**config.mk**
```make
export PLATFORM = ihp-sg13g2
export DESIGN_NAME = meta_packet_gen_flat
export DESIGN_NICKNAME = d
export VERILOG_FILES = /design/src/rtl/meta_packet_gen_if.sv /design/src/rtl/meta_packet_gen.sv /design/src/flat_wrapper.sv
export SDC_FILE = /design/constraint.sdc
export NUM_CORES = 1
export LEC_CHECK = 0
export ABC_AREA = 1
export BUFFER_PORTS_ARGS = -buffer_cell sg13g2_buf_1
export CORE_UTILIZATION = 55
export CTS_BUF_LIST = sg13g2_buf_2
export CTS_CLUSTER_SIZE = 4
export DETAILED_ROUTE_END_ITERATION = 8
export HOLD_SLACK_MARGIN = 0.05
export PLACE_DENSITY = 0.9
export SYNTH_ARGS = -nofsm -noshare
export SYNTH_HDL_FRONTEND = slang
export SYNTH_SLANG_ARGS = --single-unit
export TNS_END_PERCENT = 1
```
**constraint.sdc**
```tcl
create_clock -name clk -period 2.7 [get_ports clk]
set_input_delay 0.54 -clock clk [delete_from_list [all_inputs] [get_ports clk]]
set_output_delay 0.54 -clock clk [all_outputs]
set_load 0.02 [all_outputs]
```
**src/rtl/meta_packet_gen_if.sv**
```systemverilog
// AXI-Stream style handshake bundle for the metadata packet generator output.
// The master drives data/valid/last; the slave returns ready.
interface meta_packet_gen_if #(
  parameter int unsigned DW = 128
) ();
  logic [DW-1:0] tdata;
  logic          tvalid;
  logic          tlast;
  logic          tready;

  modport master (
    output tdata,
    output tvalid,
    output tlast,
    input  tready
  );

  modport slave (
    input  tdata,
    input  tvalid,
    input  tlast,
    output tready
  );
endinterface

```
**src/rtl/meta_packet_gen.sv**
```systemverilog
// Metadata packet generator: one header beat plus cfg_len payload beats per packet,
// single-shot or back-to-back continuous, with full back-pressure and completion count.
module meta_packet_gen #(
  parameter int unsigned DW    = 128,
  parameter int unsigned LEN_W = 8,
  parameter logic [15:0] MAGIC = 16'h0666
) (
  input  logic                 clk,
  input  logic                 resetn,
  input  logic                 start,
  input  logic                 stop,
  input  logic [LEN_W-1:0]     cfg_len,
  input  logic [7:0]           cfg_chan,
  input  logic                 cfg_continuous,
  meta_packet_gen_if.master    axis_out,
  output logic                 busy,
  output logic                 pkt_done,
  output logic [15:0]          pkt_count
);

  typedef enum logic [1:0] {
    S_IDLE,
    S_HDR,
    S_PAY
  } state_t;

  state_t           r_state;
  logic [LEN_W-1:0] r_len;
  logic             r_cont;
  logic             r_stop;
  logic [LEN_W-1:0] r_idx;
  logic [15:0]      r_pkt_count;
  logic             r_done;
  logic             r_busy;
  logic             r_tvalid;
  logic             r_tlast;
  logic [DW-1:0]    r_tdata;

  logic             w_accept;
  logic [LEN_W-1:0] w_last_idx;
  logic [LEN_W-1:0] w_next_idx;
  logic             w_pkt_end;
  logic [15:0]      w_next_count;
  logic             w_stop_any;

  function automatic logic [DW-1:0] f_header(
    input logic [LEN_W-1:0] len,
    input logic [7:0]       chan,
    input logic [15:0]      seq
  );
    logic [DW-1:0] h;
    h            = '0;
    h[15:0]      = MAGIC;
    h[31:16]     = seq;
    h[39:32]     = chan;
    h[40 +: LEN_W] = len;
    return h;
  endfunction

  function automatic logic [DW-1:0] f_payload(
    input logic [LEN_W-1:0] idx,
    input logic [15:0]      seq
  );
    logic [DW-1:0] p;
    p              = '0;
    p[LEN_W-1:0]   = idx;
    p[31:16]       = seq;
    return p;
  endfunction

  assign w_accept     = r_tvalid & axis_out.tready;
  assign w_last_idx   = r_len - LEN_W'(1);
  assign w_next_idx   = r_idx + LEN_W'(1);
  assign w_next_count = r_pkt_count + 16'd1;
  assign w_stop_any   = r_stop | stop;
  assign w_pkt_end    = w_accept &
                        (((r_state == S_HDR) && (r_len == '0)) ||
                         ((r_state == S_PAY) && (r_idx == w_last_idx)));

  // Channel is not kept separately: the header is built straight from the
  // config inputs on HDR entry and held in r_tdata until accepted.
  always_ff @(posedge clk or negedge resetn) begin
    if (!resetn) begin
      r_state     <= S_IDLE;
      r_len       <= '0;
      r_cont      <= 1'b0;
      r_stop      <= 1'b0;
      r_idx       <= '0;
      r_pkt_count <= '0;
      r_done      <= 1'b0;
      r_busy      <= 1'b0;
      r_tvalid    <= 1'b0;
      r_tlast     <= 1'b0;
      r_tdata     <= '0;
    end else begin
      r_done <= 1'b0;
      case (r_state)
        S_IDLE: begin
          r_stop <= 1'b0;
          if (start) begin
            r_len    <= cfg_len;
            r_cont   <= cfg_continuous;
            // stop coinciding with start suppresses continuous for this packet
            r_stop   <= stop;
            r_state  <= S_HDR;
            r_busy   <= 1'b1;
            r_tvalid <= 1'b1;
            r_tdata  <= f_header(cfg_len, cfg_chan, r_pkt_count);
            r_tlast  <= (cfg_len == '0);
          end
        end

        S_HDR, S_PAY: begin
          if (stop) begin
            r_stop <= 1'b1;
          end
          if (w_pkt_end) begin
            r_done      <= 1'b1;
            r_pkt_count <= w_next_count;
            r_idx       <= '0;
            if (r_cont && !w_stop_any) begin
              r_len   <= cfg_len;
              r_cont  <= cfg_continuous;
              r_stop  <= 1'b0;
              r_state <= S_HDR;
              r_tdata <= f_header(cfg_len, cfg_chan, w_next_count);
              r_tlast <= (cfg_len == '0);
            end else begin
              r_stop   <= 1'b0;
              r_state  <= S_IDLE;
              r_busy   <= 1'b0;
              r_tvalid <= 1'b0;
              r_tlast  <= 1'b0;
              r_tdata  <= '0;
            end
          end else if (w_accept) begin
            if (r_state == S_HDR) begin
              r_state <= S_PAY;
              r_idx   <= '0;
              r_tdata <= f_payload('0, r_pkt_count);
              r_tlast <= (r_len == LEN_W'(1));
            end else begin
              r_idx   <= w_next_idx;
              r_tdata <= f_payload(w_next_idx, r_pkt_count);
              r_tlast <= (w_next_idx == w_last_idx);
            end
          end
        end

        default: begin
          r_state <= S_IDLE;
        end
      endcase
    end
  end

  assign axis_out.tdata  = r_tdata;
  assign axis_out.tvalid = r_tvalid;
  assign axis_out.tlast  = r_tlast;
  assign busy            = r_busy;
  assign pkt_done        = r_done;
  assign pkt_count       = r_pkt_count;

endmodule
```
**src/flat_wrapper.sv**
```systemverilog
// flat-port wrapper written by rule: the top's interface ports become plain ports
module meta_packet_gen_flat 
#(
  parameter int unsigned DW    = 128,
  parameter int unsigned LEN_W = 8,
  parameter logic [15:0] MAGIC = 16'h0666
)
  (clk, resetn, start, stop, cfg_len, cfg_chan, cfg_continuous, busy, pkt_done, pkt_count, axis_out_tdata, axis_out_tvalid, axis_out_tlast, axis_out_tready);
  meta_packet_gen_if #(.DW(DW)) axis_out_i ();
  input  logic clk;
  input  logic resetn;
  input  logic start;
  input  logic stop;
  input  logic [LEN_W-1:0] cfg_len;
  input  logic [7:0] cfg_chan;
  input  logic cfg_continuous;
  output logic busy;
  output logic pkt_done;
  output logic [15:0] pkt_count;
  output wire logic [$bits(axis_out_i.tdata)-1:0] axis_out_tdata;
  output wire logic [$bits(axis_out_i.tvalid)-1:0] axis_out_tvalid;
  output wire logic [$bits(axis_out_i.tlast)-1:0] axis_out_tlast;
  input wire logic [$bits(axis_out_i.tready)-1:0] axis_out_tready;
  assign axis_out_tdata = axis_out_i.tdata;
  assign axis_out_tvalid = axis_out_i.tvalid;
  assign axis_out_tlast = axis_out_i.tlast;
  assign axis_out_i.tready = axis_out_tready;
  meta_packet_gen #(.DW(DW), .LEN_W(LEN_W), .MAGIC(MAGIC)) u_core (.clk(clk), .resetn(resetn), .start(start), .stop(stop), .cfg_len(cfg_len), .cfg_chan(cfg_chan), .cfg_continuous(cfg_continuous), .axis_out(axis_out_i), .busy(busy), .pkt_done(pkt_done), .pkt_count(pkt_count));
endmodule
```
Word level (Yosys, flattened, before mapping)
Index checks and enable logic that the tools add are counted.

Bitwise operators: 3. Muxes and demuxes: 39. Add/sub/neg operators: 3. Reduce and logical (&&, ||, !) cells: 18. Equality and inequality tests: 12.

Operators by type and width (count): $mux 128 (3); $pmux 128 s2 (1); $mux 8 (7); $mux 48 (1); $mux 1 (17); $add 16x1->16 const B (1); $eq 8x8->1 (2); $logic_not 8->1 (2); $pmux 8 s2 (1); $add 8x1->8 const B (1); $eq 8x1->1 const B (1); $mux 2 (4); $pmux 1 s2 (4); $reduce_and 4->1 (2); $sub 8x1->8 const B (1); $ne 3x1->1 const B (2); $reduce_and 2->1 (3); $reduce_and 3->1 (2); $ne 2x1->1 const B (2); $ne 2x2->1 const B (2); $pmux 2 s2 (1); $reduce_bool 2->1 (2); $logic_and 1x1->1 (3); $ne 3x2->1 const B (1); other kinds (8) (9).

Register bits after elaboration: 167. Word-level logic and storage cells: 85.

Logic depth before layout (Yosys ltp)
Gate-level depths: netlist of run 1.

Depth after elaboration: 7. Gate-level depth with buffers: 20.

Worst setup path before layout of run 1
OpenSTA, ideal clock, no wires.

Path type: flip-flop to flip-flop. Start: register u_core.r_len[0]. End: register u_core.r_len[1]. Required time: 2581 ps. Setup time: 119 ps. Arrival: 1578 ps. Cell stages (with the launch flop): 18. Slack: 1003 ps. Path through: dfrbpq_1 buf_16 nor2_2 nand3_1 nor2b_2 nand2_2 xnor2_1 nand2_2 nand2_2 nand3_1 nand2_2 nand3_1 nand2_2 buf_8 nand2_2 buf_8 nand2_2 nand2_2.

Cells in the longest elaborated chain, start to end: 7. Elaborated cells between the ends (all ways): 9. Classes of those cells: add/sub: 1; eq/ne: 2; bitwise: 1; reduce/logical: 5.

Ends and longest elaborated chain: from (decl) (line meta_packet_gen.sv:28) `logic [LEN_W-1:0] r_len;`; from (signal assigned) (line meta_packet_gen.sv:101) `r_len <= cfg_len;`; from (signal assigned) (line meta_packet_gen.sv:122) `r_len <= cfg_len;`; $sub 8x1->8 (line meta_packet_gen.sv:72) `assign w_last_idx = r_len - LEN_W'(1);`; $eq 8x8->1 (line meta_packet_gen.sv:78) `((r_state == S_PAY) && (r_idx == w_last_idx)));`; $logic_and 1x1->1 (line meta_packet_gen.sv:78); $logic_or 1x1->1 * (line meta_packet_gen.sv:77) `(((r_state == S_HDR) && (r_len == '0)) ||`; $and 1x1->1 * (line meta_packet_gen.sv:76) `assign w_pkt_end = w_accept &`; $ne 2x1->1 (no source line) *; $reduce_and 4->1 (no source line) *.

Every way passes the cells marked *; elsewhere a longest branch is shown, timed or not. A chain may end at the register's enable or synchronous reset.

Worst setup path in the final report of run 1
Start: register u_core.r_len[0]. End: register u_core.r_tdata[26] (netlist: u_core.axis_out.tdata[26]).

Cells in the longest elaborated chain, start to end: 7. Elaborated cells between the ends (all ways): 11. Classes of those cells: add/sub: 1; eq/ne: 2; mux: 2; bitwise: 1; reduce/logical: 5.

Ends and longest elaborated chain: $sub 8x1->8 (line meta_packet_gen.sv:72); $eq 8x8->1 (line meta_packet_gen.sv:78); $logic_and 1x1->1 (line meta_packet_gen.sv:78); $logic_or 1x1->1 * (line meta_packet_gen.sv:77); $and 1x1->1 * (line meta_packet_gen.sv:76); $ne 3x1->1 (no source line) / $mux 128 (equally long branches); $reduce_and 3->1 (no source line) / $pmux 128 s2 (equally long branches); to (signal assigned) (line meta_packet_gen.sv:108) `r_tdata <= f_header(cfg_len, cfg_chan, r_pkt_count);`; to (signal assigned) (line meta_packet_gen.sv:126) `r_tdata <= f_header(cfg_len, cfg_chan, w_next_count);`; to (signal assigned) (line meta_packet_gen.sv:140) `r_tdata <= f_payload('0, r_pkt_count);`; to (decl) (line meta_packet_gen.sv:37) `logic [DW-1:0] r_tdata;`.

Marked as above.

==> results of run 1 <==
worst register-to-register path: stages, from the launching register on:
cell and delay (ns):
dfrbpq_1 0.24, nor2_2 0.13, nand3_1 0.19, nor2b_2 0.16, nand2_2 0.09, xnor2_1 0.20, nand2_2 0.08, nand2_2 0.05
nand3_1 0.10, nand2_2 0.06, nand2_2 0.07, buf_1 0.14, buf_1 0.14, buf_1 0.15, a21oi_1 0.09, a21oi_1 0.07
cell families after synthesis:
family | after synthesis | share of synthesized area (%)
simple gates | 260 | 25.88
buf+inv | 156 | 14.52
flops | 80 | 46.32
compound gates | 70 | 7.527
xor+xnor | 33 | 5.662
other cells | 1 | 0.08578
power groups by stage:
stage | sequential (µW) | combinational [µW] | clock, µW
4_1_cts | 2390 | 1640 | 380
6_report | 2380 | 1640 | 371
2_1_floorplan | 2520 | 1150 | 0
5_1_grt | 2420 | 1850 | 425
3_5_place_dp | 2420 | 1630 | 0
3_3_place_gp | 2400 | 1570 | 0
how the worst max path moves through the flow:
| stage | endpoint | cells past startpoint | start |
|---|---|---|---|
| 2_1_floorplan | u_core.r_len[1] | 17 | u_core.r_len[0] |
| 3_3_place_gp | u_core.axis_out.tdata[28] | 10 | axis_out_tready |
| 3_5_place_dp | u_core.axis_out.tdata[26] | 15 | u_core.r_len[0] |
| 4_1_cts | u_core.axis_out.tdata[26] | 15 | u_core.r_len[0] |
| 5_1_grt | u_core.axis_out.tdata[23] | 15 | u_core.r_len[0] |
| 6_report | u_core.axis_out.tdata[26] | 15 | u_core.r_len[0] |
Yosys cell counts:
library cell / number
nand2_1: 100
buf_1: 99
dfrbpq_1: 80
nor2_1: 48
inv_1: 43
a21oi_1: 39
nand3_1: 38
o21ai_1: 30
xnor2_1: 29
nand2_2: 27
nand2b_1: 15
buf_8: 8
nand4_1: 8
nor2b_1: 6
nor2_2: 5
nor4_1: 5
nor3_1: 4
xor2_1: 4
inv_2: 3
nor3_2: 2
a22oi_1: 1
and2_1: 1
buf_16: 1
buf_2: 1
inv_4: 1
nor2b_2: 1
tielo: 1
state kept, by name, indices dropped and copies added, names as in the netlist:
name                   cells
u_core.axis_out.tdata     41
u_core.axis_out.tlast      1
u_core.busy                1
u_core.pkt_count          16
u_core.pkt_done            1
u_core.r_cont              1
u_core.r_idx               8
u_core.r_len               8
u_core.r_state             2
u_core.r_stop              1
through the flow:
step	total power (µW)	cells
3_3_place_gp	3967	695
2_1_floorplan	3672	685
5_1_grt	4689	712
4_1_cts	4408	712
6_report	4393	712
3_5_place_dp	4049	695
final cells by class:
class / count / area [µm²] / share of cell area, %
clock buffers: 17 / 154.2 / 1.689
inverters: 47 / 266.7 / 2.920
multi-input cells: 363 / 3306 / 36.19
flip-flops and latches: 80 / 3919 / 42.91
tie cells: 86 / 624.2 / 6.834
repair buffers: 119 / 863.7 / 9.456
routing by layer:
metal	GRT usage (%)	vias up	wire length, µm
Metal5	0	-	0
Metal4	0	0	609
Metal3	14.47	122	7741
Metal2	22.47	1778	8291
Metal1	-	2013	-
==> run metrics, run 1 <==
CP endpoint kind register; Non-Filler Cell Area, Final 9134 µm²; syn_area_per_cell between 10 and 15 µm²; P_int 2878 µW; worst skew pair latency 0.34 ns; crit path DAT 2.31 ns; core area 14920 µm²; Initial Utilization 56.70%; status finished, violations left; YS warnings 1; Setup TNS Final 0 ns; chip height 159.0 µm; Vias/cell between 5 and 6; Leak Pwr 0.3999 µW; number of top-level pins 170; Worst path top cell family by delay simple AND/OR/NAND/NOR gates; Hold/Removal Path Class register to register; Top cell by count, worst path nand2_2; Fin Hold WS 0.2981 ns; maxcap violations 0; crit path time final ~2.1 ns; top-area cell type share of the netlist area 46.32%; drc violations 0; GRT Total Usage 9.002%; max-fanout violation count 1; RSZ-0062 raised after global routing no; Setup violations, final 0; hold_sp u_core.axis_out.tdata[39]; cell count after synthesis 600; Hold EP u_core.axis_out.tdata[39]; vias in the first global route 4104; Finished Core Util 61.21%; number of cells on the worst hold path 2; clk sink count 80; Slew @ Worst Pin about 0.30 ns; clk buf depth 2; GRT Residual Overflow 0; DIE WIDTH 159.0 µm; Worst R2R End u_core.axis_out.tdata[26]; leading cell type in the layout, fill and taps excluded buf_1; Taps Inserted 0; Max-slew headroom 87.96%; Worst-path clk slew 0.06 ns; Seq cells post-synth 80; GPL Wtd Cong 0.6006; sw frac 34.46%; Filler Cells Inserted 791; Worst path max stage delay between 0.2 and 0.25 ns; Slowest cell on crit path dfrbpq_1; largest area contributor in the netlist dfrbpq_1; post-synthesis cell type count 27; commonest cells after routing, fill and taps aside buf_1 (119), nand2_1 (100), tielo (86); die footprint ~25000 µm²; sequential power share a little over half; combinational share of power 37.3%; count of cells resized by post-cts repair 0; Post-Synthesis Cell Area 8461 µm²; Pre-Repair DR Iteration Count 4; antenna violations before repair 0; # rows 32; failing checks fanout limit; Worst Path Required 2.91 ns; area grow syn2layout 7.956%; CTS root buffer buf_2; crit path max fanout 8; Inserted Clock Buffers 17; Clock Power Share 8.5%; RR Startpoint u_core.r_len[0]; post-place instance area roughly 9000 µm²; power density over the cells 480.9 nW/µm²; Final Worst Setup Slack 0.6044 ns; crit start category register; routed length per placed instance 23.37 µm; WP buf/inv 3; crit-path cells nor2_2 > nand3_1 > nor2b_2 > nand2_2 > xnor2_1 > nand2_2 > nand2_2 > nand3_1 > nand2_2 > nand2_2 > buf_1 > buf_1 > buf_1 > a21oi_1 > a21oi_1; synth top area cells dfrbpq_1 (46%), nand2_1 (8.6%), buf_1 (8.5%); final hold violations 0; largest net degree at the start of global routing 17; input/output buffers 83; Worst VDD drop around 9.6 mV; first-pass GRT wire length between 20 and 30 mm; TritonCTS clock tree built; r2r setup slk 0.60 ns; maximum clock rate around 0.48 GHz; depth of the worst register-to-register path 15; Post-Place Worst Slack 0.6305 ns; post-route clock skew 0.02238 ns; CTS Hold Bufs 0; DR vias about 3900; DRT iter0 DRCs 200; Seq/Total Area, Yosys 46.32%; NetSw between 1500 and 2000 µW; dpl hpwl 13.81 mm; share of cells above drive strength 1 7.865%; max-slew violation count 0; Routed Wire Length 16.64 mm; post-CTS setup buffers 0; critical path type register to register; nets@finish 736; number of antenna diodes 0; antenna-violating nets left 0; ratio of final minimum period to clock period between 70% and 80%; htree depth 4
No activity file was read; power rests on OpenSTA's default activity.
==> run 2, diff against run 1 <==
Settings changed: ABC_AREA 1 to 0, CORE_UTILIZATION 55 to 54, PLACE_DENSITY 0.9 to 0.88.
Clock period 2.7 ns to 2.1 ns, I/O delays scaled along.
==> run metrics, run 2 <==
DIE WIDTH 164.1 µm; crit start category register; DRT iter0 DRCs 369; Pre-Repair DR Iteration Count 8; most frequent cell after synthesis buf_1; YS warnings 1; depth of the worst register-to-register path 9; Metal2 WL 9.330 mm; Metal4 WL approximately 930 µm; Hold/Removal Path Class input port to register; CP endpoint kind register; Worst R2R End u_core.axis_out.tdata[20]; count of cells resized by post-cts repair 0; Max-slew headroom 86.00%; largest net degree at the start of global routing 17; max-slew violation count 0; GPL Wtd Cong 0.6033; Setup TNS Final 0 ns; htree depth 4; Metal3 wire len 8.687 mm; CP endpoint u_core.axis_out.tdata[20]; RSZ-0062 raised after global routing no; Slew @ Worst Pin 0.3511 ns; max-fanout violation count 1; prevailing post-synth register cell dfrbpq_1; antenna violations before repair 0; Post-Synthesis Cell Area 9001 µm²; leading cell type in the layout, fill and taps excluded buf_1; nets@finish 731; Inserted Clock Buffers 17; ratio of final minimum period to clock period roughly 93%; maxcap violations 0; share of cells above drive strength 1 roughly 4.2%; input/output buffers 83; crit path max fanout 7; crit path time final 1.958 ns; commonest cells after routing, fill and taps aside buf_1 (135), tielo (86), dfrbpq_1 (80); Slowest cell on crit path dfrbpq_1; Filler Cells Inserted 862; chip height 164.1 µm; first-pass GRT wire length 29.86 mm; RR Startpoint u_core.r_idx[7]; maximum clock rate 0.5106 GHz; drc violations 0; antenna-violating nets left 0; post-synthesis cell type count 36; Worst Path Required 2.32 ns; Leak Pwr about 0.45 µW; TritonCTS clock tree built; number of cells on the worst hold path 3; Routed Wire Length 19.00 mm; die footprint 26930 µm²; routed length per placed instance roughly 27 µm; area grow syn2layout 6.349%; failing checks fanout limit; power density over the cells 266.0 nW/µm²; vias in the first global route roughly 4400; number of top-level pins 170; crit-path cells xor2_1 > and4_1 > nor3_2 > or4_1 > a21o_2 > buf_1 > buf_1 > o21ai_1 > a22oi_1; Worst-path clk slew around 0.08 ns; cell count after synthesis about 600; Vias/cell about 6; largest area contributor in the netlist dfrbpq_1; final hold violations 0; Worst setup startpoint u_core.r_idx[7]; CTS root buffer buf_2; crit path DAT 2.18 ns; top-area cell type share of the netlist area 43.54%; Taps Inserted 0; syn_area_per_cell 14.85 µm²; r2r setup slk 0.14 ns; Worst path max stage delay 0.29 ns; synth top area cells dfrbpq_1 (44%), buf_1 (10%), o21ai_1 (4.8%); clk sink count 80; number of antenna diodes 0; Initial Utilization 56.09%; CTS Hold Bufs 0; Seq/Total Area, Yosys 43.54%; Worst VDD drop between 4 and 5 mV; GRT Residual Overflow 0; worst skew pair latency 0.34 ns; Post-synth top cells buf_1 (124), dfrbpq_1 (80), o21ai_1 (48), nand2_1 (47); core area 16050 µm²; status finished, violations left; Seq cells post-synth 80; GRT Total Usage 9.742%; DR vias 4327; Setup violations, final 0; # rows 33; critical path type register to register; Top cell by count, worst path buf_1; clk buf depth 2; max reg flops between 40 and 50; post-route clock skew 0.02221 ns; post-CTS setup buffers 0; top routing layer used Metal5; dpl hpwl around 16 mm; Finished Core Util between 50 and 60%
==> run 2: cell types whose count changed after synthesis, sizes merged, moves of 18 or more <==
cell | before | now
nand2 | 127 | 47
inv | 47 | 27
buf | 109 | 138
o21ai | 30 | 48
nand3 | 38 | 12
a22oi | 1 | 21
nor2 | 53 | 35
==> run 2: routing by layer <==
layer	vias up	track usage, %
Metal4	9	0.08506
Metal5	-	0
Metal2	1999	24.72
Metal1	2130	-
Metal3	189	15.18
==> run 2: where the power goes <==
group | total, µW | internal [µW] | switching (µW)
Clock | 474 | 158 | 317
Sequential | 1960 | 1960 | 0.0000000000000226
Combinational | 109 | 10.4 | 98.8
==> run 2: cell type report <==
class                   count  area (µm²)  area share (%)
repair buffers            137        1003           10.48
multi-input cells         360        3720           38.86
inverters                  27       152.4           1.592
flip-flops and latches     80        3919           40.94
clock buffers              17       154.2           1.611
tie cells                  86       624.2           6.520
==> run 2: metrics by stage <==
stage | cell area, µm² | total power, µW | hold slack [ns] | cells | setup WS (ns)
after floorplan | 9618 | 2091 | 0.2702 | 691 | 0.4726
after global placement | 9419 | 2095 | 0.2705 | 690 | 0.3074
after detailed placement | 9419 | 2097 | 0.2754 | 690 | 0.2030
after CTS | 9573 | 2551 | 0.2362 | 707 | 0.1643
after global routing | 9573 | 2623 | 0.1970 | 707 | 0.02140
final | 9573 | 2546 | 0.2571 | 707 | 0.1416
==> run 2: kinds of logic (layout without fill, tap and decap cells) <==
logic type	Yosys count	after routing	share of synthesized area, %
buf+inv	165	181	15.06
simple gates	195	195	20.14
flops	80	80	43.54
other cells	1	86	0.08064
mux	13	13	2.621
compound gates	117	117	12.91
xor+xnor	35	35	5.645
==> run 2: worst max-delay path: cells and delay by family (launching register included) <==
kind | cells | cell delay (ns)
and+or+nand+nor | 3 | 0.56
AOI/OAI and AO/OA | 3 | 0.45
buffers and inverters | 2 | 0.29
DFF | 1 | 0.29
xor gates and xnor gates | 1 | 0.25
==> run 2: worst min-delay path by stage <==
stage,from,end
2_1_floorplan,u_core.r_stop,u_core.r_stop
3_3_place_gp,u_core.axis_out.tdata[35],u_core.axis_out.tdata[35]
3_5_place_dp,u_core.axis_out.tdata[32],u_core.axis_out.tdata[32]
4_1_cts,cfg_chan[4],u_core.axis_out.tdata[36]
5_1_grt,cfg_chan[3],u_core.axis_out.tdata[35]
6_report,cfg_chan[6],u_core.axis_out.tdata[38]
==> run 3, diff against run 2 <==
Settings changed: CORE_UTILIZATION 54 to 53, CTS_BUF_LIST sg13g2_buf_2 to sg13g2_buf_16, PLACE_DENSITY 0.88 to 0.86, SETUP_SLACK_MARGIN set to 0.1.
==> run metrics, run 3 (synthesis gave the netlist of run 2 again) <==
Worst path max stage delay ~0.27 ns; leading cell type in the layout, fill and taps excluded buf_1; routed length per placed instance 26.03 µm; crit path time final 1.853 ns; post-route clock skew 0.01790 ns; area grow syn2layout 14.37%; Post-Place Worst Slack 0.2379 ns; Worst path top cell family by delay simple AND/OR/NAND/NOR gates; final hold violations 0; Setup TNS Final 0 ns; max-fanout violation count 1; CTS root buffer buf_16; first-pass GRT wire length 29.04 mm; DR vias 4324; worst skew pair latency 0.22 ns; number of top-level pins 170; Worst Path Required 2.18 ns; crit path max fanout 8; Inserted Clock Buffers 17; Leak Pwr 0.4644 µW; Worst-path clk slew roughly 0.02 ns; Hold/Removal Path Class register to register; Taps Inserted 0; crit path DAT around 1.9 ns; maximum clock rate roughly 0.54 GHz; Setup violations, final 0; htree depth 4; CP endpoint kind register; share of cells above drive strength 1 5.014%; Routed Wire Length 18.69 mm; Placed Cells incl. Taps approximately 700; FF/Latch Area roughly 3900 µm²; ratio of final minimum period to clock period approximately nine tenths; drc violations 0; Slew @ Worst Pin 0.3981 ns; dpl hpwl 15.15 mm; core area 16660 µm²; antenna-violating nets left 0; Slowest cell on crit path or4_1; GRT Residual Overflow 0; Final Worst Setup Slack 0.2469 ns; DRT iter0 DRCs 274; Top cell by count, worst path buf_1; Filler Cells Inserted 834; Non-Filler Cell Area, Final 10290 µm²; chip height 165.3 µm; GRT Total Usage under 10%; clk buf depth 2; input/output buffers 83; max-slew violation count 0; status finished, violations left; GPL Wtd Cong 0.6040; crit start category register; RSZ-0062 raised after global routing no; die footprint 27330 µm²; number of antenna diodes 0; vias in the first global route 4363; largest net degree at the start of global routing 17; post-place instance area ~9500 µm²; clk sink count 80; antenna violations before repair 0; critical path type register to register; CTS Hold Bufs 0; Finished Layout Cells ~700; commonest cells after routing, fill and taps aside buf_1 (141), tielo (86), dfrbpq_1 (80); Multi-input gate area between 3000 and 4000 µm²; nets@finish 742; max reg flops ~40; maxcap violations 0; Pre-Repair DR Iteration Count 4; DIE WIDTH 165.3 µm; TritonCTS clock tree built; Max-slew headroom 84.12%; Initial Utilization 54.04%; # rows 34; crit-path cells nor4_2 > buf_2 > and4_1 > nor3_2 > or4_1 > a21o_2 > buf_1 > buf_1 > nor2_1 > xor2_1; WP buf/inv 3; Worst VDD drop 4.218 mV; Vias/cell 6.022; power density over the cells 362.7 nW/µm²; failing checks fanout limit
-- run 3: cell types whose count changed in the layout (fill, tap and decap cells not counted), sizes merged --
cell,previous run,this run
buf,154,165
-- run 3: worst paths after layout --
path                                           start                         to  slack, ns  cells after the start
max reg2reg                          u_core.r_len[0]        u_core.pkt_count[2]       0.25                     10
min reg2reg                u_core.axis_out.tdata[34]  u_core.axis_out.tdata[34]       0.28                      2
min in group asynchronous                     resetn            u_core.r_idx[0]       0.54                      1
max in group asynchronous                     resetn  u_core.axis_out.tdata[40]       0.91                      4
max                                  u_core.r_len[0]        u_core.pkt_count[2]       0.25                     10
min                        u_core.axis_out.tdata[34]  u_core.axis_out.tdata[34]       0.28                      2
-- run 3: power breakdown --
part,total (µW),internal (µW),switching (µW)
Sequential,1980,1980,0.0000000000000232
Combinational,109,11.5,97.6
Clock,1640,1160,476
-- run 3: per-layer routing --
| metal | GRT usage, % | wire [µm] |
|---|---|---|
| Metal2 | 22.77 | 9044 |
| Metal3 | 15.36 | 9044 |
| Metal4 | 0.1517 | 589 |
| Metal5 | 0 | 7 |
-- run 3: area by class of cell --
| type | count | share of cell area [%] |
|---|---|---|
| clock buffers | 17 | 7.490 |
| flip-flops and latches | 80 | 38.07 |
| tie cells | 86 | 6.063 |
| inverters | 27 | 1.480 |
| multi-input cells | 360 | 36.20 |
| repair buffers | 148 | 10.70 |
-- run 3: worst min-delay path, stage by stage (launching register included) --
cell and delay, ns:
dfrbpq_1 0.17, nand2_1 0.03, o21ai_1 0.04
-- run 3: timing repair --
action,4_1_cts,5_1_grt
endpoints found under the setup margin,0,7
gates resized for setup,0,1
setup buffers,0,6
-- run 3: through the flow --
stage                     utilization (%)  hold slack, ns  total power [µW]
after floorplan                         -          0.2702              2091
after global placement              56.81          0.2703              2096
after CTS                           61.48          0.2812              3744
after detailed placement            56.85          0.2742              2098
after global routing                61.81          0.3026              3822
final                               61.81          0.2820              3734
